===== config.mk =====
export PLATFORM = ihp-sg13g2
export DESIGN_NAME = regfile_wb_arbiter
export DESIGN_NICKNAME = d
export VERILOG_FILES = /design/src/rtl/regfile_wb_arbiter_pkg.sv /design/src/rtl/rr_arbiter.sv /design/src/rtl/regfile_wb_arbiter.sv
export SDC_FILE = /design/constraint.sdc
export NUM_CORES = 1
export LEC_CHECK = 0
export ABC_AREA = 1
export BUFFER_PORTS_ARGS = -buffer_cell sg13g2_buf_4
export CORE_UTILIZATION = 49
export CTS_BUF_LIST = sg13g2_buf_4 sg13g2_buf_8
export DETAILED_ROUTE_END_ITERATION = 8
export PLACE_DENSITY = 0.89
export SYNTH_ARGS = -nofsm -noshare
export SYNTH_HDL_FRONTEND = slang
export SYNTH_SLANG_ARGS = --single-unit

===== constraint.sdc =====
create_clock -name clk -period 1.5 [get_ports clk]
set_input_delay 0.15 -clock clk [delete_from_list [all_inputs] [get_ports clk]]
set_output_delay 0.15 -clock clk [all_outputs]
set_load 0.1 [all_outputs]

===== src/rtl/regfile_wb_arbiter_pkg.sv =====
// Shared constants for the register-file write-back path: widths, register count, requester indices.
// Helper for wrapping round-robin pointers.
package regfile_wb_arbiter_pkg;

  localparam int DEF_ADDR_W  = 5;
  localparam int DEF_DATA_W  = 32;
  localparam int DEF_NUM_REQ = 3;
  localparam int NUM_REGS    = 32;

  localparam int REQ_ALU     = 0;
  localparam int REQ_LOAD    = 1;
  localparam int REQ_MULDIV  = 2;

  function automatic int rr_next(input int g, input int n);
    return (g + 1) % n;
  endfunction

endpackage


===== src/rtl/rr_arbiter.sv =====
// Round-robin arbiter: one-hot grant to the first requester at or above ptr_i, wrapping.
// Purely combinational, zero latency; grants only asserted requests, so no grant without a request.
module rr_arbiter #(
  parameter int N = 3,
  localparam int PTR_W = (N > 1) ? $clog2(N) : 1
) (
  input  logic [N-1:0]     req_i,
  input  logic [PTR_W-1:0] ptr_i,
  output logic [N-1:0]     gnt_o,
  output logic             gnt_vld_o
);

  logic [N-1:0] gnt_hi;
  logic [N-1:0] gnt_lo;
  logic         hit_hi;
  logic         hit_lo;

  // Two passes over the same vector: indices at/above the pointer win over the wrapped ones.
  always_comb begin
    gnt_hi = '0;
    gnt_lo = '0;
    hit_hi = 1'b0;
    hit_lo = 1'b0;
    for (int i = 0; i < N; i++) begin
      if (req_i[i]) begin
        if (i >= int'(ptr_i)) begin
          if (!hit_hi) begin
            gnt_hi[i] = 1'b1;
            hit_hi    = 1'b1;
          end
        end else if (!hit_lo) begin
          gnt_lo[i] = 1'b1;
          hit_lo    = 1'b1;
        end
      end
    end
  end

  assign gnt_o     = hit_hi ? gnt_hi : gnt_lo;
  assign gnt_vld_o = hit_hi | hit_lo;

endmodule


===== src/rtl/regfile_wb_arbiter.sv =====
// Write-back arbiter + pending-write scoreboard for the single register-file write port.
// Grant is combinational, rf_* outputs are 1 cycle after the grant; the port never backpressures.
module regfile_wb_arbiter
  import regfile_wb_arbiter_pkg::*;
#(
  parameter int NUM_REQ = DEF_NUM_REQ,
  parameter int DATA_W  = DEF_DATA_W,
  parameter int ADDR_W  = DEF_ADDR_W
) (
  input  logic                      clk,
  input  logic                      rst_n,
  input  logic [NUM_REQ-1:0]        req_valid,
  input  logic [NUM_REQ*ADDR_W-1:0] req_addr,
  input  logic [NUM_REQ*DATA_W-1:0] req_data,
  output logic [NUM_REQ-1:0]        req_ready,
  output logic                      rf_reg_write,
  output logic [ADDR_W-1:0]         rf_write_register,
  output logic [DATA_W-1:0]         rf_write_data,
  input  logic                      sb_set_valid,
  input  logic [ADDR_W-1:0]         sb_set_addr,
  output logic [NUM_REGS-1:0]       sb_busy
);

  localparam int PTR_W = (NUM_REQ > 1) ? $clog2(NUM_REQ) : 1;

  logic [NUM_REQ-1:0]  gnt;
  logic                gnt_vld;
  logic [PTR_W-1:0]    gnt_idx;
  logic [ADDR_W-1:0]   win_addr;
  logic [DATA_W-1:0]   win_data;

  logic [PTR_W-1:0]    ptr_q, ptr_d;
  logic                we_q, we_d;
  logic [ADDR_W-1:0]   waddr_q, waddr_d;
  logic [DATA_W-1:0]   wdata_q, wdata_d;
  logic [NUM_REGS-1:0] busy_q, busy_d;

  rr_arbiter #(.N(NUM_REQ)) u_arb (
    .req_i     (req_valid),
    .ptr_i     (ptr_q),
    .gnt_o     (gnt),
    .gnt_vld_o (gnt_vld)
  );

  // Ready is forced low during reset so nothing is consumed while the write is being dropped.
  assign req_ready = rst_n ? gnt : '0;

  always_comb begin
    gnt_idx  = '0;
    win_addr = '0;
    win_data = '0;
    for (int i = 0; i < NUM_REQ; i++) begin
      if (gnt[i]) begin
        gnt_idx  = PTR_W'(i);
        win_addr = req_addr[i*ADDR_W +: ADDR_W];
        win_data = req_data[i*DATA_W +: DATA_W];
      end
    end
  end

  always_comb begin
    ptr_d   = gnt_vld ? PTR_W'(rr_next(int'(gnt_idx), NUM_REQ)) : ptr_q;
    we_d    = gnt_vld && (win_addr != '0);
    waddr_d = gnt_vld ? win_addr : waddr_q;
    wdata_d = gnt_vld ? win_data : wdata_q;
  end

  // Clear before set: a reservation on the same edge belongs to a newer producer and must survive.
  always_comb begin
    busy_d = busy_q;
    if (we_d) begin
      busy_d[win_addr] = 1'b0;
    end
    if (sb_set_valid && (sb_set_addr != '0)) begin
      busy_d[sb_set_addr] = 1'b1;
    end
    busy_d[0] = 1'b0;
  end

  always_ff @(posedge clk or negedge rst_n) begin
    if (!rst_n) begin
      ptr_q   <= '0;
      we_q    <= 1'b0;
      waddr_q <= '0;
      wdata_q <= '0;
      busy_q  <= '0;
    end else begin
      ptr_q   <= ptr_d;
      we_q    <= we_d;
      waddr_q <= waddr_d;
      wdata_q <= wdata_d;
      busy_q  <= busy_d;
    end
  end

  assign rf_reg_write      = we_q;
  assign rf_write_register = waddr_q;
  assign rf_write_data     = wdata_q;
  assign sb_busy           = busy_q;

endmodule


==> flow_metrics.py, run 1 <==
metrics = {
    "outcome": {
        "status": "finished, violations left",
        "violations": "max-fanout violations, negative setup slack",
    },
    "route": {
        "ant_nets": 0,
        "wl_per_cell_um": 30.8,
        "viasPerCell": 6.14,
        "drtPass1Iterations": 4,
        "num_vias": 4585,
        "drt_iter0_drc": 381,
        "finalWirelength_mm": 23.0,
        "drc": 0,
    },
    "synthesis": {
        "synth.cell_area_mm2": 0.00666,
        "yosysSeqAreaShare_pct": 52.2,
        "synth_area_per_cell_um2": 14.6,
        "yosys_warnings": 1,
        "syn_inst": 456,
        "synth_fp_nets": 578,
        "synth_cell_types": 22,
        "ys_ff_latch": 71,
    },
    "sta": {
        "setup_viol": 24,
        "finalMaxSlewViolations": 0,
        "rsz0062_at_grt": "yes",
        "finalWorstSetupSlack_ns": -0.102,
        "tns_ns": -0.793,
        "fmax_mhz": 624,
        "finalCriticalPeriod_ns": 1.60,
        "drv_fanout": 1,
        "fin_skew_ns": 0.00631,
        "hold_ws_ns": 0.0134,
        "slew_headroom_pct": 81.8,
        "tightest_slew_ns": 0.457,
        "hold_viol_final": 0,
        "period_share_pct": 107,
    },
    "setup_path": {
        "cpPeakStageDelay_ns": 0.21,
        "critPathArrivalTime_ns": 1.82,
        "r2r_end": "sb_busy[1]",
        "cp-end-kind": "flip-flop",
        "ff2ff_setup_slack_ns": -0.10,
        "crit_slowest_cell": "dfrbpq_2",
        "rr_worst_depth": 13,
        "start_kind": "flip-flop",
        "crit_path_frequent_cell": "nand2_1",
        "crit_type": "reg -> reg",
        "rr_startpoint": "ptr_q[1]",
        "cp_max_fo": 6,
        "cp_data_required_time_ns": 1.72,
        "worstPathCellList": "nor2_2 -> nand2_2 -> nand3_1 -> nand3_1 -> buf_1 -> nand3_1 -> nand2_1 -> nor2_2 -> nand2_1 -> nor2b_2 -> nand2_1 -> nand2_1 -> nand2_1",
    },
    "cts": {
        "cts_tree": "built",
        "clock_latency_ns": 0.34,
        "clock-root-buffer": "buf_4",
        "h-tree-depth": 4,
        "cts_buffers": 17,
        "clockBufferDepth": 2,
        "clk_pin_slew_ns": 0.03,
        "numClockSinks": 71,
    },
    "final_layout": {
        "fillers": 455,
        "layout_common_cells": "193 x buf_4, 191 x nand2_1, 69 x dfrbpq_1, 40 x buf_1, 34 x nand3_1",
        "diodes": 0,
        "fin_nets": 862,
        "syn2layout_area_growth_pct": 62.6,
        "layout_commonest_cell": "buf_4",
        "drive_gt1_share_pct": 36.5,
    },
    "die": {
        "core_area_mm2": 0.0132,
        "well_tap_count": 0,
        "die_w_um": 152,
        "ioPinCount": 195,
        "die_h_um": 152,
        "die_area_mm2": 0.0230,
        "start_util_pct": 50.6,
        "fp-row-count": 30,
    },
    "placed_design": {
        "globalplace.congestion": 0.609,
        "io_buffers": 193,
        "dp_hpwl_mm": 16.8,
    },
    "power_and_ir_drop": {
        "p_per_area_mw_per_mm2": 1070,
        "ir_drop_mv": 13.7,
        "p_leak_nw": 268,
    },
    "min_path": {
        "min_from": "req_data[45]",
        "hold_depth": 3,
        "min_path_type": "in -> reg",
        "holdPathEnd": "rf_write_data[13]",
    },
    "global_routing": {
        "grt_usage_pct": 12.5,
        "metal2_usage_pct": 35.5,
        "antenna_found_initial": 0,
        "grt_use_metal4_pct": 0.591,
        "top_usage_layer": "Metal2",
        "gr-total-overflow": 0,
        "grt_max_degree": 17,
        "grtUsagemetal3_pct": 16.5,
        "grt_pass1_vias": 4351,
        "grt_pass1_wl_mm": 32.1,
    },
    "run": {
        "maxCapViolations": 0,
    },
}
per-layer routing:
layer	routed length [µm]	vias up
Metal1	-	2139
Metal2	12800	2192
Metal3	8530	254
Metal4	1650	0
Metal5	0	-
how the worst max path moves through the flow:
stage / start / end / cells past startpoint
6_report: ptr_q[1] / sb_busy[1] / 13
5_1_grt: ptr_q[1] / sb_busy[13] / 14
4_1_cts: ptr_q[0] / sb_busy[22] / 13
3_5_place_dp: ptr_q[1] / rf_write_data[23] / 12
3_3_place_gp: ptr_q[1] / sb_busy[15] / 12
2_1_floorplan: ptr_q[1] / req_ready[1] / 8
registers in the layout, indices dropped and copies added, names as in the netlist:
signal             flops
rf_write_register      5
sb_busy               31
rf_reg_write           1
rf_write_data         32
ptr_q                  2
stage by stage:
stage / util, % / cells / cell area (µm²) / setup slack [ns] / power (mW)
after floorplan: - / 456 / 6660 / 0.0183 / 8.01
after global placement: 73.6 / 678 / 9700 / 0.0253 / 9.75
after detailed placement: 73.6 / 678 / 9700 / -0.108 / 9.88
after CTS: 79.6 / 725 / 10500 / -0.00585 / 11.3
after global routing: 82.3 / 747 / 10800 / -0.146 / 12.0
final: 82.3 / 747 / 10800 / -0.102 / 11.6
critical path: cells and delay by family, from the launching register on:
family	cells	cell delay [ns]
buffers and inverters	1	0.13
flip-flops	1	0.21
AND/OR/NAND/NOR	12	1.13
logic make-up (layout without fill, tap and decap cells):
family | count (synthesis) | in the layout | share of synthesized area (%)
and+or+nand+nor | 294 | 294 | 35.2
AOI/OAI and AO/OA | 50 | 50 | 8.72
DFF | 71 | 71 | 52.2
other | 1 | 1 | 0.109
buffers and inverters | 40 | 331 | 3.81
synthesized netlist by cell type:
| library cell | count | area share (%) |
|---|---|---|
| nand2_1 | 197 | 21 |
| dfrbpq_1 | 71 | 52 |
| nand3_1 | 34 | 4.6 |
| a22oi_1 | 32 | 5.2 |
| inv_1 | 21 | 1.7 |
| buf_1 | 15 | 1.6 |
| nor2b_1 | 15 | 2.0 |
| nor3_1 | 13 | 1.8 |
| nor2_2 | 11 | 1.8 |
| a221oi_1 | 9 | 2.0 |
| nor2_1 | 9 | 0.98 |
| a21o_1 | 6 | 1.1 |
| nand2_2 | 4 | 0.65 |
| nand2b_1 | 4 | 0.54 |
| a21oi_1 | 3 | 0.41 |
| inv_2 | 3 | 0.33 |
| nand2b_2 | 2 | 0.44 |
| nand4_1 | 2 | 0.33 |
| nor2b_2 | 2 | 0.38 |
| and2_1 | 1 | 0.14 |
| buf_2 | 1 | 0.14 |
| tielo | 1 | 0.11 |
report_power, final:
part,switching [mW],internal (mW)
logic,4.37,1.71
registers,0.369,3.77
clock network,0.557,0.821
total,5.29,6.30
cell type report:
class	count	area, µm²	share of cell area, %
sequential	71	3480	32.1
clock buffer	17	392	3.62
clock inverter	9	49.0	0.452
inverter	24	136	1.26
timing repair buffer	281	3790	35.0
multi-input combinational	344	2980	27.5
tie	1	7.26	0.0670
timing repair:
item | 4_1_cts | 5_1_grt
endpoints found under the hold margin | 15 | 6
gates resized for setup | 6 | 28
hold buffers | 16 | 7
pin swaps | 3 | 9
setup endpoints to repair | 55 | 67
setup buffers | 5 | 15
Note: power is estimated with default switching activity, not from simulation.
==> inputs of run 2 (changes only) <==
- CAP_MARGIN: default -> 20
- CORE_UTILIZATION: 49 -> 44
- CTS_BUF_LIST: sg13g2_buf_4 sg13g2_buf_8 -> default
- PLACE_DENSITY: 0.89 -> 0.85
- clock period: 1.5 -> 1.4 ns (I/O delays scaled with it)
==> run 2 against run 1 <==
The flow still finishes with violations (max-fanout violations, negative setup slack). Clock power increased by 6%. Clock skew decreased by 0.0024 ns. Die area increased by 8.7%. Register-to-register slack about the same. Worst setup slack improved by 0.0051 ns. Combinational power increased by 9.9%. Via count decreased by 2.1%. Cell count increased by 3.2%.
==> flow_metrics.py, run 2 (synthesis gave the netlist of run 1 again) <==
metrics = {
    "sta": {
        "tightest_slew_ns": 0.487,
        "drv_fanout": 1,
        "finalCriticalPeriod_ns": 1.50,
        "fmax_mhz": 668,
        "rsz0062_at_grt": "yes",
        "finalMaxSlewViolations": 0,
        "fin_skew_ns": 0.00396,
        "finalWorstSetupSlack_ns": -0.0970,
        "tns_ns": -2.94,
        "slew_headroom_pct": 80.6,
        "period_share_pct": 107,
        "hold_viol_final": 0,
        "setup_viol": 44,
    },
    "die": {
        "die_w_um": 158,
        "well_tap_count": 0,
        "fp-row-count": 32,
        "die_area_mm2": 0.0250,
        "die_h_um": 158,
        "ioPinCount": 195,
        "core_area_mm2": 0.0148,
        "start_util_pct": 45.0,
    },
    "global_routing": {
        "top_usage_layer": "Metal2",
        "grt_pass1_vias": 4395,
        "grt_usage_pct": 11.8,
        "grt_pass1_wl_mm": 32.0,
        "grt_max_degree": 17,
        "antenna_found_initial": 0,
        "gr-total-overflow": 0,
        "metal2_usage_pct": 32.8,
        "grtUsagemetal3_pct": 15.3,
        "grt_use_metal4_pct": 1.14,
    },
    "route": {
        "drtPass1Iterations": 5,
        "finalWirelength_mm": 22.3,
        "wl_per_cell_um": 28.9,
        "viasPerCell": 5.82,
        "drc": 0,
        "drt_iter0_drc": 294,
        "num_vias": 4490,
        "ant_nets": 0,
    },
    "power_and_ir_drop": {
        "p_switching_mw": 5.69,
        "comb_power_share_pct": 53.0,
        "power.internal_mw": 6.91,
        "ir_drop_mv": 25.5,
        "p_leak_nw": 339,
        "seqPwrFrac_pct": 35.4,
        "p_per_area_mw_per_mm2": 1120,
        "switching_share_pct": 45.2,
        "pwr-share-clk_pct": 11.6,
    },
    "setup_path": {
        "start_kind": "flip-flop",
        "ff2ff_setup_slack_ns": -0.1,
        "critPathArrivalTime_ns": 1.71,
        "r2r_end": "sb_busy[27]",
        "crit_type": "reg -> reg",
        "rr_startpoint": "ptr_q[1]",
        "crit_path_frequent_cell": "nand2_2",
        "cp_data_required_time_ns": 1.61,
        "cp_max_fo": 5,
        "cpPeakStageDelay_ns": 0.23,
        "worstPathCellList": "inv_4 -> nand2_2 -> nand3_1 -> nand3_1 -> nand2_2 -> buf_1 -> buf_1 -> nor2b_1 -> nor2b_1 -> nand2_2 -> nand2_2 -> nor2_2 -> nand2_2 -> nand2_2 -> nand2_1",
        "crit_slowest_cell": "dfrbpq_2",
        "rr_worst_depth": 15,
        "cp-end-kind": "flip-flop",
    },
    "placed_design": {
        "io_buffers": 193,
        "dp_hpwl_mm": 17.0,
        "postPlaceCellArea_mm2": 0.00984,
        "globalplace.congestion": 0.582,
    },
    "cts": {
        "numClockSinks": 71,
        "cts_tree": "built",
        "clock_latency_ns": 0.33,
        "clk_pin_slew_ns": 0.03,
        "h-tree-depth": 4,
        "clockBufferDepth": 2,
        "clock-root-buffer": "buf_4",
        "cts_buffers": 17,
    },
    "min_path": {
        "hold_depth": 3,
        "min_path_type": "in -> reg",
        "holdPathEnd": "rf_write_data[13]",
        "min_from": "req_data[45]",
    },
    "outcome": {
        "status": "finished, violations left",
        "violations": "max-fanout violations, negative setup slack",
    },
    "final_layout": {
        "largest_reg_flops": 32,
        "fin_nets": 886,
        "diodes": 0,
        "final_core_util_pct": 76.3,
        "fillers": 612,
        "layout_commonest_cell": "buf_4",
        "layout_common_cells": "196 x buf_4, 161 x nand2_1, 69 x dfrbpq_1, 54 x buf_1, 40 x nand2_2",
        "drive_gt1_share_pct": 39.9,
        "final_area_mm2": 0.0113,
        "syn2layout_area_growth_pct": 69.6,
    },
    "run": {
        "maxCapViolations": 0,
    },
}
run 2: changes by cell type in the layout (fill, tap and decap cells not counted), moves of 3 or more:
cell | before | now
buf_1 | 40 | 54
buf_2 | 19 | 12
buf_4 | 193 | 196
buf_8 | 23 | 27
dlygate4sd3_1 | 23 | 33
nand2_1 | 191 | 161
nand2_2 | 10 | 40
nor2b_1 | 14 | 9
nor2b_2 | 3 | 8
run 2: final cells by class:
| cell class | instances | area, µm² | area share [%] |
|---|---|---|---|
| clock buffer | 17 | 392 | 3.47 |
| clock inverter | 9 | 49.0 | 0.433 |
| inverter | 24 | 140 | 1.24 |
| multi-input combinational | 344 | 3100 | 27.5 |
| sequential | 71 | 3480 | 30.8 |
| tie | 1 | 7.26 | 0.0642 |
| timing repair buffer | 305 | 4130 | 36.5 |
run 2: power groups by stage:
stage                     Sequential (mW)  Clock [mW]  Combinational [mW]
after floorplan                      7.49           0                1.10
after global placement               4.42           0                6.16
after detailed placement             4.45           0                6.26
after CTS                            4.44        1.47                6.43
after global routing                 4.53        1.56                6.97
final                                4.46        1.46                6.68
run 2: critical path: cells and delay by family, from the launching register on:
kind | cells | cell delay (ns)
simple gates | 12 | 0.95
flops | 1 | 0.23
buf+inv | 3 | 0.21
run 2: worst max-delay path by stage:
stage,from,to,slack [ns],depth (start not counted)
after CTS,ptr_q[1],req_ready[1],-0.05,9
after global placement,ptr_q[1],sb_busy[12],0.02,14
after global routing,ptr_q[1],sb_busy[13],-0.21,15
after floorplan,ptr_q[1],req_ready[0],0.01,6
final,ptr_q[1],sb_busy[27],-0.1,15
after detailed placement,ptr_q[1],sb_busy[14],-0.12,14
run 2: what timing repair did:
| item | 4_1_cts | 5_1_grt |
|---|---|---|
| cloned | 0 | 0 |
| gates resized for setup | 24 | 53 |
| pin swaps | 7 | 26 |
| setup buffers | 11 | 18 |
| hold buffers | 22 | 11 |
| endpoints found under the hold margin | 22 | 10 |
| endpoints found under the setup margin | 54 | 68 |
run 2: per-layer routing:
metal | wire [µm] | vias to the layer above | share of wire (%)
Metal1 | - | 2183 | -
Metal3 | 8040 | 213 | 36
Metal2 | 12600 | 2092 | 56
Metal5 | 1 | - | 0.0045
Metal4 | 1650 | 2 | 7.4
run 2: through the flow:
stage / instances / total power, mW / setup WS, ns / hold WS (ns)
global placement: 686 / 10.6 / 0.0182 / 0.281
floorplan: 456 / 8.59 / 0.00958 / 0.237
finish: 771 / 12.6 / -0.0970 / 0.0164
detailed placement: 686 / 10.7 / -0.119 / 0.284
CTS: 745 / 12.3 / -0.0528 / 0.00226
global route: 771 / 13.1 / -0.209 / 0.00802
